==> config.mk <==
export PLATFORM = ihp-sg13g2
export DESIGN_NAME = mmio_uart_tx
export DESIGN_NICKNAME = d
export VERILOG_FILES = /design/src/rtl/risc16_mmio_pkg.sv /design/src/rtl/mmio_fifo.sv /design/src/rtl/mmio_uart_tx.sv
export SDC_FILE = /design/constraint.sdc
export NUM_CORES = 1
export LEC_CHECK = 0
export BUFFER_PORTS_ARGS = -buffer_cell sg13g2_buf_4
export CORE_UTILIZATION = 59
export CTS_CLUSTER_SIZE = 5
export DETAILED_ROUTE_END_ITERATION = 7
export GPL_TIMING_DRIVEN = 0
export PLACE_DENSITY = 0.83
export SKIP_CTS_REPAIR_TIMING = 1
export SYNTH_ARGS = -nofsm -noshare
export SYNTH_HDL_FRONTEND = slang
export SYNTH_SLANG_ARGS = --single-unit
export TNS_END_PERCENT = 5
==> constraint.sdc <==
create_clock -name i_clk -period 1.9 [get_ports i_clk]
set_input_delay 0.095 -clock i_clk [delete_from_list [all_inputs] [get_ports i_clk]]
set_output_delay 0.095 -clock i_clk [all_outputs]
set_load 0.03 [all_outputs]
==> src/rtl/risc16_mmio_pkg.sv <==
// rtl/risc16_mmio_pkg.sv - shared constants and types for the memory-mapped UART transmitter
//
// Purpose : register offsets relative to the base address, STATUS bit
//           positions and the transmitter FSM state type.
// Ports   : none (package).
package risc16_mmio_pkg;

    localparam logic [1:0] OFS_DATA   = 2'd0;
    localparam logic [1:0] OFS_STATUS = 2'd1;
    localparam logic [1:0] OFS_DIV    = 2'd2;

    localparam int ST_BUSY      = 0;
    localparam int ST_FULL      = 1;
    localparam int ST_EMPTY     = 2;
    localparam int ST_OVF       = 3;
    localparam int ST_COUNT_LSB = 4;

    typedef enum logic [1:0] {
        S_IDLE  = 2'd0,
        S_START = 2'd1,
        S_DATA  = 2'd2,
        S_STOP  = 2'd3
    } tx_state_e;

endpackage

==> src/rtl/mmio_fifo.sv <==
// rtl/mmio_fifo.sv - synchronous byte FIFO feeding the UART transmitter
//
// Purpose : DEPTH x 8-bit FIFO with first-word fall-through read data.
// Ports   : clk, rst_n (async, active low), push/wdata (write side),
//           pop/rdata (read side), full, empty, count (0..DEPTH).
module mmio_fifo #(
    parameter int DEPTH = 8
) (
    input  logic                         clk,
    input  logic                         rst_n,
    input  logic                         push,
    input  logic [7:0]                   wdata,
    input  logic                         pop,
    output logic [7:0]                   rdata,
    output logic                         full,
    output logic                         empty,
    output logic [$clog2(DEPTH+1)-1:0]   count
);

    localparam int PW = $clog2(DEPTH);
    localparam int CW = $clog2(DEPTH + 1);

    logic [7:0]    mem [DEPTH];
    logic [PW-1:0] wr_ptr;
    logic [PW-1:0] rd_ptr;
    logic          wr_ok;
    logic          rd_ok;

    // Fullness is judged on the pre-edge count, so a push into a full FIFO
    // is dropped even when a pop frees a slot on the same edge.
    assign wr_ok = push && !full;
    assign rd_ok = pop && !empty;

    assign full  = (count == CW'(DEPTH));
    assign empty = (count == '0);
    assign rdata = mem[rd_ptr];

    always_ff @(posedge clk) begin
        if (wr_ok) begin
            mem[wr_ptr] <= wdata;
        end
    end

    // Pointers are exactly log2(DEPTH) bits so they wrap modulo DEPTH.
    always_ff @(posedge clk or negedge rst_n) begin
        if (!rst_n) begin
            wr_ptr <= '0;
            rd_ptr <= '0;
            count  <= '0;
        end else begin
            if (wr_ok) begin
                wr_ptr <= wr_ptr + PW'(1);
            end
            if (rd_ok) begin
                rd_ptr <= rd_ptr + PW'(1);
            end
            case ({wr_ok, rd_ok})
                2'b10:   count <= count + CW'(1);
                2'b01:   count <= count - CW'(1);
                default: count <= count;
            endcase
        end
    end

endmodule

==> src/rtl/mmio_uart_tx.sv <==
// rtl/mmio_uart_tx.sv - memory-mapped 8N1 UART transmitter with byte FIFO
//
// Purpose : decodes DATA/STATUS/DIVISOR on the core data bus, queues bytes
//           in mmio_fifo and serialises them LSB first on o_tx.
// Ports   : i_clk, i_rst_n (async, active low); i_addr, i_wr_en, i_wr_data
//           (core store side); o_rd_data (read data, one cycle latency);
//           o_sel (combinational address hit); o_tx (serial line, idles
//           high); o_busy (frame in progress or bytes queued).
module mmio_uart_tx
    import risc16_mmio_pkg::*;
#(
    parameter logic [15:0] p_BASE_ADDR  = 16'hFFFC,
    parameter int unsigned p_CLK_DIV    = 434,
    parameter int          p_FIFO_DEPTH = 8
) (
    input  logic        i_clk,
    input  logic        i_rst_n,
    input  logic [15:0] i_addr,
    input  logic        i_wr_en,
    input  logic [15:0] i_wr_data,
    output logic [15:0] o_rd_data,
    output logic        o_sel,
    output logic        o_tx,
    output logic        o_busy
);

    localparam int CW = $clog2(p_FIFO_DEPTH + 1);

    // Bus decode: the subtraction wraps addresses below the base to large
    // values, so a single compare covers base..base+2 and excludes base+3.
    logic [15:0] ofs;
    logic        hit;
    logic        wr_data_reg;
    logic        wr_status_reg;
    logic        wr_div_reg;

    assign ofs           = i_addr - p_BASE_ADDR;
    assign hit           = (ofs < 16'd3);
    assign o_sel         = hit;
    assign wr_data_reg   = i_wr_en && hit && (ofs[1:0] == OFS_DATA);
    assign wr_status_reg = i_wr_en && hit && (ofs[1:0] == OFS_STATUS);
    assign wr_div_reg    = i_wr_en && hit && (ofs[1:0] == OFS_DIV);

    // FIFO
    logic          pop;
    logic [7:0]    fifo_rdata;
    logic          fifo_full;
    logic          fifo_empty;
    logic [CW-1:0] fifo_count;

    mmio_fifo #(
        .DEPTH (p_FIFO_DEPTH)
    ) u_fifo (
        .clk   (i_clk),
        .rst_n (i_rst_n),
        .push  (wr_data_reg),
        .wdata (i_wr_data[7:0]),
        .pop   (pop),
        .rdata (fifo_rdata),
        .full  (fifo_full),
        .empty (fifo_empty),
        .count (fifo_count)
    );

    // Register file
    logic [15:0] div_q;
    logic        ovf_q;

    always_ff @(posedge i_clk or negedge i_rst_n) begin
        if (!i_rst_n) begin
            div_q <= 16'(p_CLK_DIV);
            ovf_q <= 1'b0;
        end else begin
            if (wr_div_reg) begin
                div_q <= (i_wr_data == 16'd0) ? 16'd1 : i_wr_data;
            end
            if (wr_data_reg && fifo_full) begin
                ovf_q <= 1'b1;
            end else if (wr_status_reg && i_wr_data[ST_OVF]) begin
                ovf_q <= 1'b0;
            end
        end
    end

    // TX FSM
    tx_state_e   state_q;
    tx_state_e   state_d;
    logic [15:0] bit_cnt;
    logic [2:0]  bit_idx;
    logic [7:0]  shreg;
    logic        bit_done;

    assign bit_done = (bit_cnt == 16'd0);

    always_ff @(posedge i_clk or negedge i_rst_n) begin
        if (!i_rst_n) begin
            state_q <= S_IDLE;
        end else begin
            state_q <= state_d;
        end
    end

    always_comb begin
        state_d = state_q;
        pop     = 1'b0;
        o_tx    = 1'b1;
        case (state_q)
            S_IDLE: begin
                if (!fifo_empty) begin
                    pop     = 1'b1;
                    state_d = S_START;
                end
            end
            S_START: begin
                o_tx = 1'b0;
                if (bit_done) begin
                    state_d = S_DATA;
                end
            end
            S_DATA: begin
                o_tx = shreg[0];
                if (bit_done && (bit_idx == 3'd7)) begin
                    state_d = S_STOP;
                end
            end
            S_STOP: begin
                if (bit_done) begin
                    if (!fifo_empty) begin
                        pop     = 1'b1;
                        state_d = S_START;
                    end else begin
                        state_d = S_IDLE;
                    end
                end
            end
            default: state_d = S_IDLE;
        endcase
    end

    // Baud counter and shift register. A reload always samples the current
    // DIVISOR, so a mid-frame divisor write only shortens/lengthens later bits.
    always_ff @(posedge i_clk or negedge i_rst_n) begin
        if (!i_rst_n) begin
            bit_cnt <= 16'd0;
            bit_idx <= 3'd0;
            shreg   <= 8'd0;
        end else if (pop) begin
            shreg   <= fifo_rdata;
            bit_cnt <= div_q - 16'd1;
            bit_idx <= 3'd0;
        end else if (state_q != S_IDLE) begin
            if (bit_done) begin
                bit_cnt <= div_q - 16'd1;
                if (state_q == S_DATA) begin
                    shreg   <= {1'b0, shreg[7:1]};
                    bit_idx <= bit_idx + 3'd1;
                end
            end else begin
                bit_cnt <= bit_cnt - 16'd1;
            end
        end
    end

    assign o_busy = (state_q != S_IDLE) || !fifo_empty;

    // Read path
    logic [15:0] rd_val;

    always_comb begin
        rd_val = 16'd0;
        if (hit) begin
            case (ofs[1:0])
                OFS_STATUS: begin
                    rd_val[ST_BUSY]                    = (state_q != S_IDLE);
                    rd_val[ST_FULL]                    = fifo_full;
                    rd_val[ST_EMPTY]                   = fifo_empty;
                    rd_val[ST_OVF]                     = ovf_q;
                    rd_val[ST_COUNT_LSB+3:ST_COUNT_LSB] = 4'(fifo_count);
                end
                OFS_DIV:  rd_val = div_q;
                default:  rd_val = 16'd0;
            endcase
        end
    end

    always_ff @(posedge i_clk or negedge i_rst_n) begin
        if (!i_rst_n) begin
            o_rd_data <= 16'd0;
        end else begin
            o_rd_data <= rd_val;
        end
    end

endmodule

## After elaboration in Yosys (flattened, before gate mapping)

Memory sizes are Yosys's and may differ from the RTL's.
Cells that the tools add are included.

| cells by class | value |
|---|---|
| reductions and logical operators | 25 |
| muxes and demuxes | 30 |
| eq/ne operators | 13 |
| add/sub/neg operators | 8 |
| magnitude comparators | 1 |

Operators with widths:

| kind | number |
|---|---|
| 2-to-1 mux 16 bit | 5 |
| 2-to-1 mux 8 bit | 5 |
| zero test 16 bit | 2 |
| subtractor 16 x 1 -> 16 bit (second input constant) | 2 |
| less-than comparator 16 x 2 -> 1 bit (second input constant) | 1 |
| case mux 8 bit (2 select lines) | 1 |
| subtractor 16 bit (second input constant) | 1 |
| 2-to-1 mux 3 bit | 4 |
| nonzero test 2 bit | 6 |
| adder 3 x 1 -> 3 bit (second input constant) | 3 |
| logical AND 1 bit | 9 |
| == test 2 bit (second input constant) | 4 |
| 2-to-1 mux 2 bit | 4 |
| inequality test 2 bit (second input constant) | 4 |
| case mux 2 bit (4 select lines) | 1 |
| case mux 4 bit (2 select lines) | 1 |
| 2-to-1 mux 1 bit | 7 |
| == test 2 x 1 -> 1 bit (second input constant) | 3 |
| adder 4 x 1 -> 4 bit (second input constant) | 1 |
| == test 4 bit (second input constant) | 1 |
| zero test 2 bit | 2 |
| zero test 4 bit | 1 |
| case mux 1 bit (2 select lines) | 2 |
| AND reduction 4 bit | 1 |
| 5 further kinds | 6 |

| word-level totals | value |
|---|---|
| memories kept | 1 |
| output and inout bits | 19 |
| word-level logic and storage cells | 88 |
| flip-flop bits (word level) | 72 |
| RAM bits | 64 |

Memory list:

| name | depth | bits a word | read ports | clocked after Yosys merged registers in | write ports | RTL line | source |
|---|---|---|---|---|---|---|---|
| u_fifo.mem | 8 | 8 | 1 | 0 | 1 | mmio_fifo.sv:23 | `logic [7:0] mem [DEPTH];` |

## Logic depth before layout (Yosys ltp)

| depth | value |
|---|---|
| word-level depth | 7 |
| mapped depth | 10 |

## Modules after synthesis

Synthesis repeated with hierarchy kept, for this count alone.

| second synthesis, totals | value |
|---|---|
| cells, all modules | 593 |
| area total of the unflattened synthesis | 12268.4 sq um |

Modules (own cells, without submodules):

| module | cells each | area an instance (sq um) | times used |
|---|---|---|---|
| mmio_fifo | 235 | 6274.2 | 1 |
| mmio_uart_tx | 358 | 5994.2 | 1 |

## Worst setup path before layout

No wires, ideal clock.

| timing path | value |
|---|---|
| path type | register to register |
| from | register bit_cnt[9] |
| to | register u_fifo.count[2] |
| data required time | 1.773 ns |
| period minus slack after synthesis | 1.362 ns |
| setup time | 0.127 ns |
| arrival time | 1.236 ns |
| slack | 0.538 ns |
| cell stages (with the launch flop) | 10 |
| path through | dfrbpq_1 > nor4_1 > and4_1 > buf_8 > nand4_1 > buf_4 > and2_1 > buf_4 > a22oi_1 > xnor2_1 |

| between the ends | value |
|---|---|
| word-level cells in the longest chain between the ends | 6 |
| elaborated cells between the ends (all ways) | 8 |
| those cells by class | eq/ne (2); mux (3); reduce/logical (3) |

RTL lines:

| item | RTL line | source |
|---|---|---|
| start, declared | mmio_uart_tx.sv:88 | `logic [15:0] bit_cnt;` |
| start signal, assigned | mmio_uart_tx.sv:149 | `bit_cnt <= div_q - 16'd1;` |
| start signal, assigned | mmio_uart_tx.sv:153 | `bit_cnt <= div_q - 16'd1;` |
| start signal, assigned | mmio_uart_tx.sv:159 | `bit_cnt <= bit_cnt - 16'd1;` |
| zero test 16 bit (*) | mmio_uart_tx.sv:93 | `assign bit_done = (bit_cnt == 16'd0);` |
| 2-to-1 mux 1 bit (*) | mmio_uart_tx.sv:127 | `if (bit_done) begin` |
| case mux 1 bit (2 select lines) (*) | mmio_uart_tx.sv:107 | `case (state_q)` |
| logical AND 1 bit (*) | mmio_fifo.sv:32 | `assign rd_ok = pop && !empty;` |
| == test 2 x 1 -> 1 bit / == test 2 bit (equally long branches) | mmio_fifo.sv:57 | `case ({wr_ok, rd_ok})` |
| case mux 4 bit (2 select lines) / nonzero test 2 bit (equally long branches) | - |  |
| end signal, assigned | mmio_fifo.sv:58 | `2'b10: count <= count + CW'(1);` |
| end signal, assigned | mmio_fifo.sv:59 | `2'b01: count <= count - CW'(1);` |
| end signal, assigned | mmio_fifo.sv:60 | `default: count <= count;` |
| end, declared | mmio_fifo.sv:17 | `output logic [$clog2(DEPTH+1)-1:0] count` |

Mark *: on every way between the ends. The rest lies on a longest branch, timed or not.
A chain may end at the register's enable or synchronous reset.

## Worst setup path after layout

| timing path | value |
|---|---|
| from | register state_q[0] |
| to | register bit_cnt[13] |

| between the ends | value |
|---|---|
| word-level cells in the longest chain between the ends | 3 |
| elaborated cells between the ends (all ways) | 6 |
| those cells by class | eq/ne (1); mux (2); reduce/logical (3) |

RTL lines:

| item | RTL line | source |
|---|---|---|
| start, declared | mmio_uart_tx.sv:86 | `tx_state_e state_q;` |
| start signal, assigned | mmio_uart_tx.sv:99 | `state_q <= state_d;` |
| == test 2 bit / zero test 2 bit (equally long branches) | mmio_uart_tx.sv:107 |  |
| case mux 1 bit (2 select lines) | mmio_uart_tx.sv:107 |  |
| 2-to-1 mux 16 bit / nonzero test 2 bit (equally long branches) | - |  |

Parallel ways exist; a longest one is shown, timed or not.

==> Flow_metrics.wiki <==
{| class="wikitable"
! Metric !! Value
|-
| WL Metal2 || 13760 um
|-
| Post-synthesis instance area || 0.01217 sq mm
|-
| Static leakage || 0.4212 uW
|-
| Setup slack of the worst register-to-register path || 80 ps
|-
| Global-route congestion overflow total || 0
|-
| Most numerous cell in the Yosys netlist || dfrbpq_1
|-
| CTS max path bufs || 3
|-
| Worst slew margin || 0.8401
|-
| Floorplan die width || 178.6 um
|-
| Antenna violations before repair || 0
|-
| Most used standard cells in the synthesized netlist || dfrbpq_1, mux2_1, nor2_1
|-
| Endpoint arrival time on the critical path || 2030 ps
|-
| Die ar. || 0.03190 sq mm
|-
| Count of maximum capacitance violations || 0
|-
| Synth cell types || 35
|-
| P per Cell Area || 619.4 mW/mm^2
|-
| Number of global-route vias before repair || 5443
|-
| Yosys reg bits || 136
|-
| Final worst setup slack || 75.68 ps
|-
| TritonCTS clock tree || done
|-
| Largest net degree at the start of global routing || 17
|-
| Reg-to-reg critical path endpoint || bit_cnt[13]
|-
| Class of the worst hold path || in2async
|-
| Unrepaired setup endpoints after global routing || yes
|-
| Status || complete, but fails checks
|-
| Largest area contributor in the synthesized netlist || dfrbpq_1
|-
| Critical-path maximum fanout || 8
|-
| Clock sink total || 136
|-
| Slew at the pin closest to its max-slew limit || 401.0 ps
|-
| Highest achievable clock rate || 548.2 MHz
|-
| Slowest cell delay on critical path || 180 ps
|-
| Total wire length || 26390 um
|-
| Layout fillers || 709
|-
| Primary flip-flop cell chosen by synthesis mapping || dfrbpq_1
|-
| Placement-stage worst setup slack || -273.4 ps
|-
| Synth warn || 1
|-
| Number of max-fanout violations in the final report || 1
|-
| Final Net Count || 842
|-
| HPWL Detailed || 17780 um
|-
| FF-to-FF path depth || 12
|-
| Reg-to-reg startpoint || state_q[0]
|-
| Largest cells by area after synthesis || dfrbpq_1, mux2_1, mux4_1, xnor2_1, a21oi_1
|-
| Worst-path cell chain || buf_1, nor2_2, nand2b_1, buf_4, buf_2, o21ai_1, buf_4, buf_1, buf_8, buf_2, nor2_1, a221oi_1
|-
| Via-to-Cell Ratio || 6.715
|-
| Setup Viol. Count Final || 0
|-
| DRT Pass-1 Iters || 5
|-
| Wire length on Metal4 || 1913 um
|-
| Number of buffers created by CTS || 49
|-
| Total via count in the routed design || 5459
|-
| Antenna Cells || 0
|-
| Area inside the core boundary || 0.02001 sq mm
|-
| Cell class contributing the biggest share of worst-path delay || buffers and inverters
|-
| Sequential fraction of the synthesis area || 0.5475
|-
| Post-synthesis instance total || 583
|-
| CTS root buf || buf_8
|-
| Starting Density || 0.6083
|-
| Final Skew || 7.732 ps
|-
| Cell area reported after detailed placement || 0.01358 sq mm
|-
| Layout Area Growth over Synthesis || 27.34%
|-
| XOR/XNOR share of the synthesized area || 0.03221
|-
| Critical path capture point type || flop
|-
| Share of final-layout standard cells stronger than drive strength 1 || 0.1771
|-
| Initial detailed-routing violation count || 548
|-
| Critical Path Start Type || flop
|-
| Final Max Tran Viols || 0
|-
| Wire length per cell after detailed routing || 32.46 um
|-
| Compound-cell area share of the yosys netlist || 0.07405
|-
| Worst hold slack across all endpoints || 82.84 ps
|-
| Data required time of the critical path || 2110 ps
|-
| Gpl congestion || 0.4902
|-
| Cell area after layout || 0.01550 sq mm
|-
| Top-level I/O count || 54
|-
| WP buf/inv || 7
|-
| Length of routed Metal3 wiring || 10720 um
|-
| Antenna violation net count after detailed routing || 0
|-
| Hold violation total from the final report || 0
|-
| Area share of the largest cell type after synthesis || 0.5475
|-
| Number of buffers inserted by port buffering || 46
|-
| Startpoint-to-endpoint class of the critical path || reg2reg
|-
| Placed cells || 732
|-
| Worst-path clk slew || 20 ps
|-
| Combinational family with the most area after synthesis || multiplexers
|-
| Failing checks || fanout limit
|-
| Multiplexer share of the synthesized area || 0.1619
|-
| Number of cells in the finished layout apart from fillers || 813
|-
| Final routed DRC violation total || 0
|-
| Vert. Die Dim || 178.6 um
|-
| Inserted tap cell count || 0
|-
| Share of synthesized cell area in and, or, nand and nor gates || 0.1309
|-
| Mean post-synth cell area || 20.87 sq um
|-
| Part of the cycle the worst path needs || 0.9602
|-
| Final critical-path required period || 1824 ps
|-
| Number of placement rows || 37
|-
| Library cell contributing the largest single delay on the critical path || buf_1
|-
| Clock latency reported for the late side of the worst-skew pair || 370 ps
|-
| Number of H-tree levels || 5
|-
| Global router's overall resource usage || 0.1111
|-
| First-pass GRT wire length || 39640 um
|-
| Worst vdd ir || 19900 uV
|}
## cell usage in the layout, fill, tap and decap left out, types with 17 or more instances in the layout
cell type  instances
a21oi_1           28
a22oi_1           18
and2_1            17
buf_1             68
buf_2             21
buf_4             56
buf_8             35
dfrbpq_1         136
inv_1             30
mux2_1            75
nand2_1           17
nor2_1            33
o21ai_1           28
tiehi             64
xnor2_1           24
## metrics by stage
| step | total power (uW) | utilization | setup TNS [ps] |
|---|---|---|---|
| 2_1_floorplan | 5554 | - | 0 |
| 3_3_place_gp | 5837 | 0.6645 | 0 |
| 3_5_place_dp | 5974 | 0.6790 | -2105 |
| 4_1_cts | 9519 | 0.7564 | -3063 |
| 5_1_grt | 9865 | 0.7746 | -43.98 |
| 6_report | 9599 | 0.7746 | 0 |
## logic make-up after synthesis
group	Yosys count
AO/OA/AOI/OAI	88
XOR/XNOR	27
AND/OR/NAND/NOR	164
other	1
multiplexers	91
flip-flops	136
buffers and inverters	76
## flip-flops by register name, summed over array words and instances (netlist names)
register / cells
u_fifo.mem: 64
bit_cnt: 16
div_q: 16
o_rd_data: 16
shreg: 8
u_fifo.count: 4
bit_idx: 3
u_fifo.rd_ptr: 3
u_fifo.wr_ptr: 3
state_q: 2
ovf_q: 1
## worst max-delay path by stage
| stage | startpoint | end | slack [ps] | depth (start not counted) |
|---|---|---|---|---|
| detailed placement | u_fifo.count[0] | bit_cnt[2] | -270 | 13 |
| floorplan | bit_cnt[9] | u_fifo.count[2] | 540 | 9 |
| finish | state_q[0] | bit_cnt[13] | 80 | 12 |
| global placement | div_q[0] | bit_cnt[14] | 360 | 7 |
| global route | div_q[0] | bit_cnt[13] | -30 | 7 |
| CTS | u_fifo.count[0] | bit_cnt[13] | -310 | 13 |
## layer usage
layer	vias up	GRT usage	share of wire
Metal3	270	0.1592	0.41
Metal2	2591	0.2895	0.52
Metal4	0	0.01093	0.072
Metal1	2598	-	-
Metal5	-	0	0
## cell type report
type	count	area (sq um)	area share
repair buffers	110	1288	0.08313
plain buffers	53	517.1	0.03337
tie cells	64	464.5	0.02997
clock inverters	8	43.55	0.002810
inverters	23	127.0	0.008196
multi-input cells	370	4890	0.3155
clock buffers	49	1504	0.09706
flip-flops and latches	136	6662	0.4299
## where the power goes
group	switching, uW	total [uW]	internal, uW
Combinational	794	1630	839
Clock	1030	3530	2500
Sequential	156	4440	4280
Note: power is estimated with default switching activity, not from simulation.
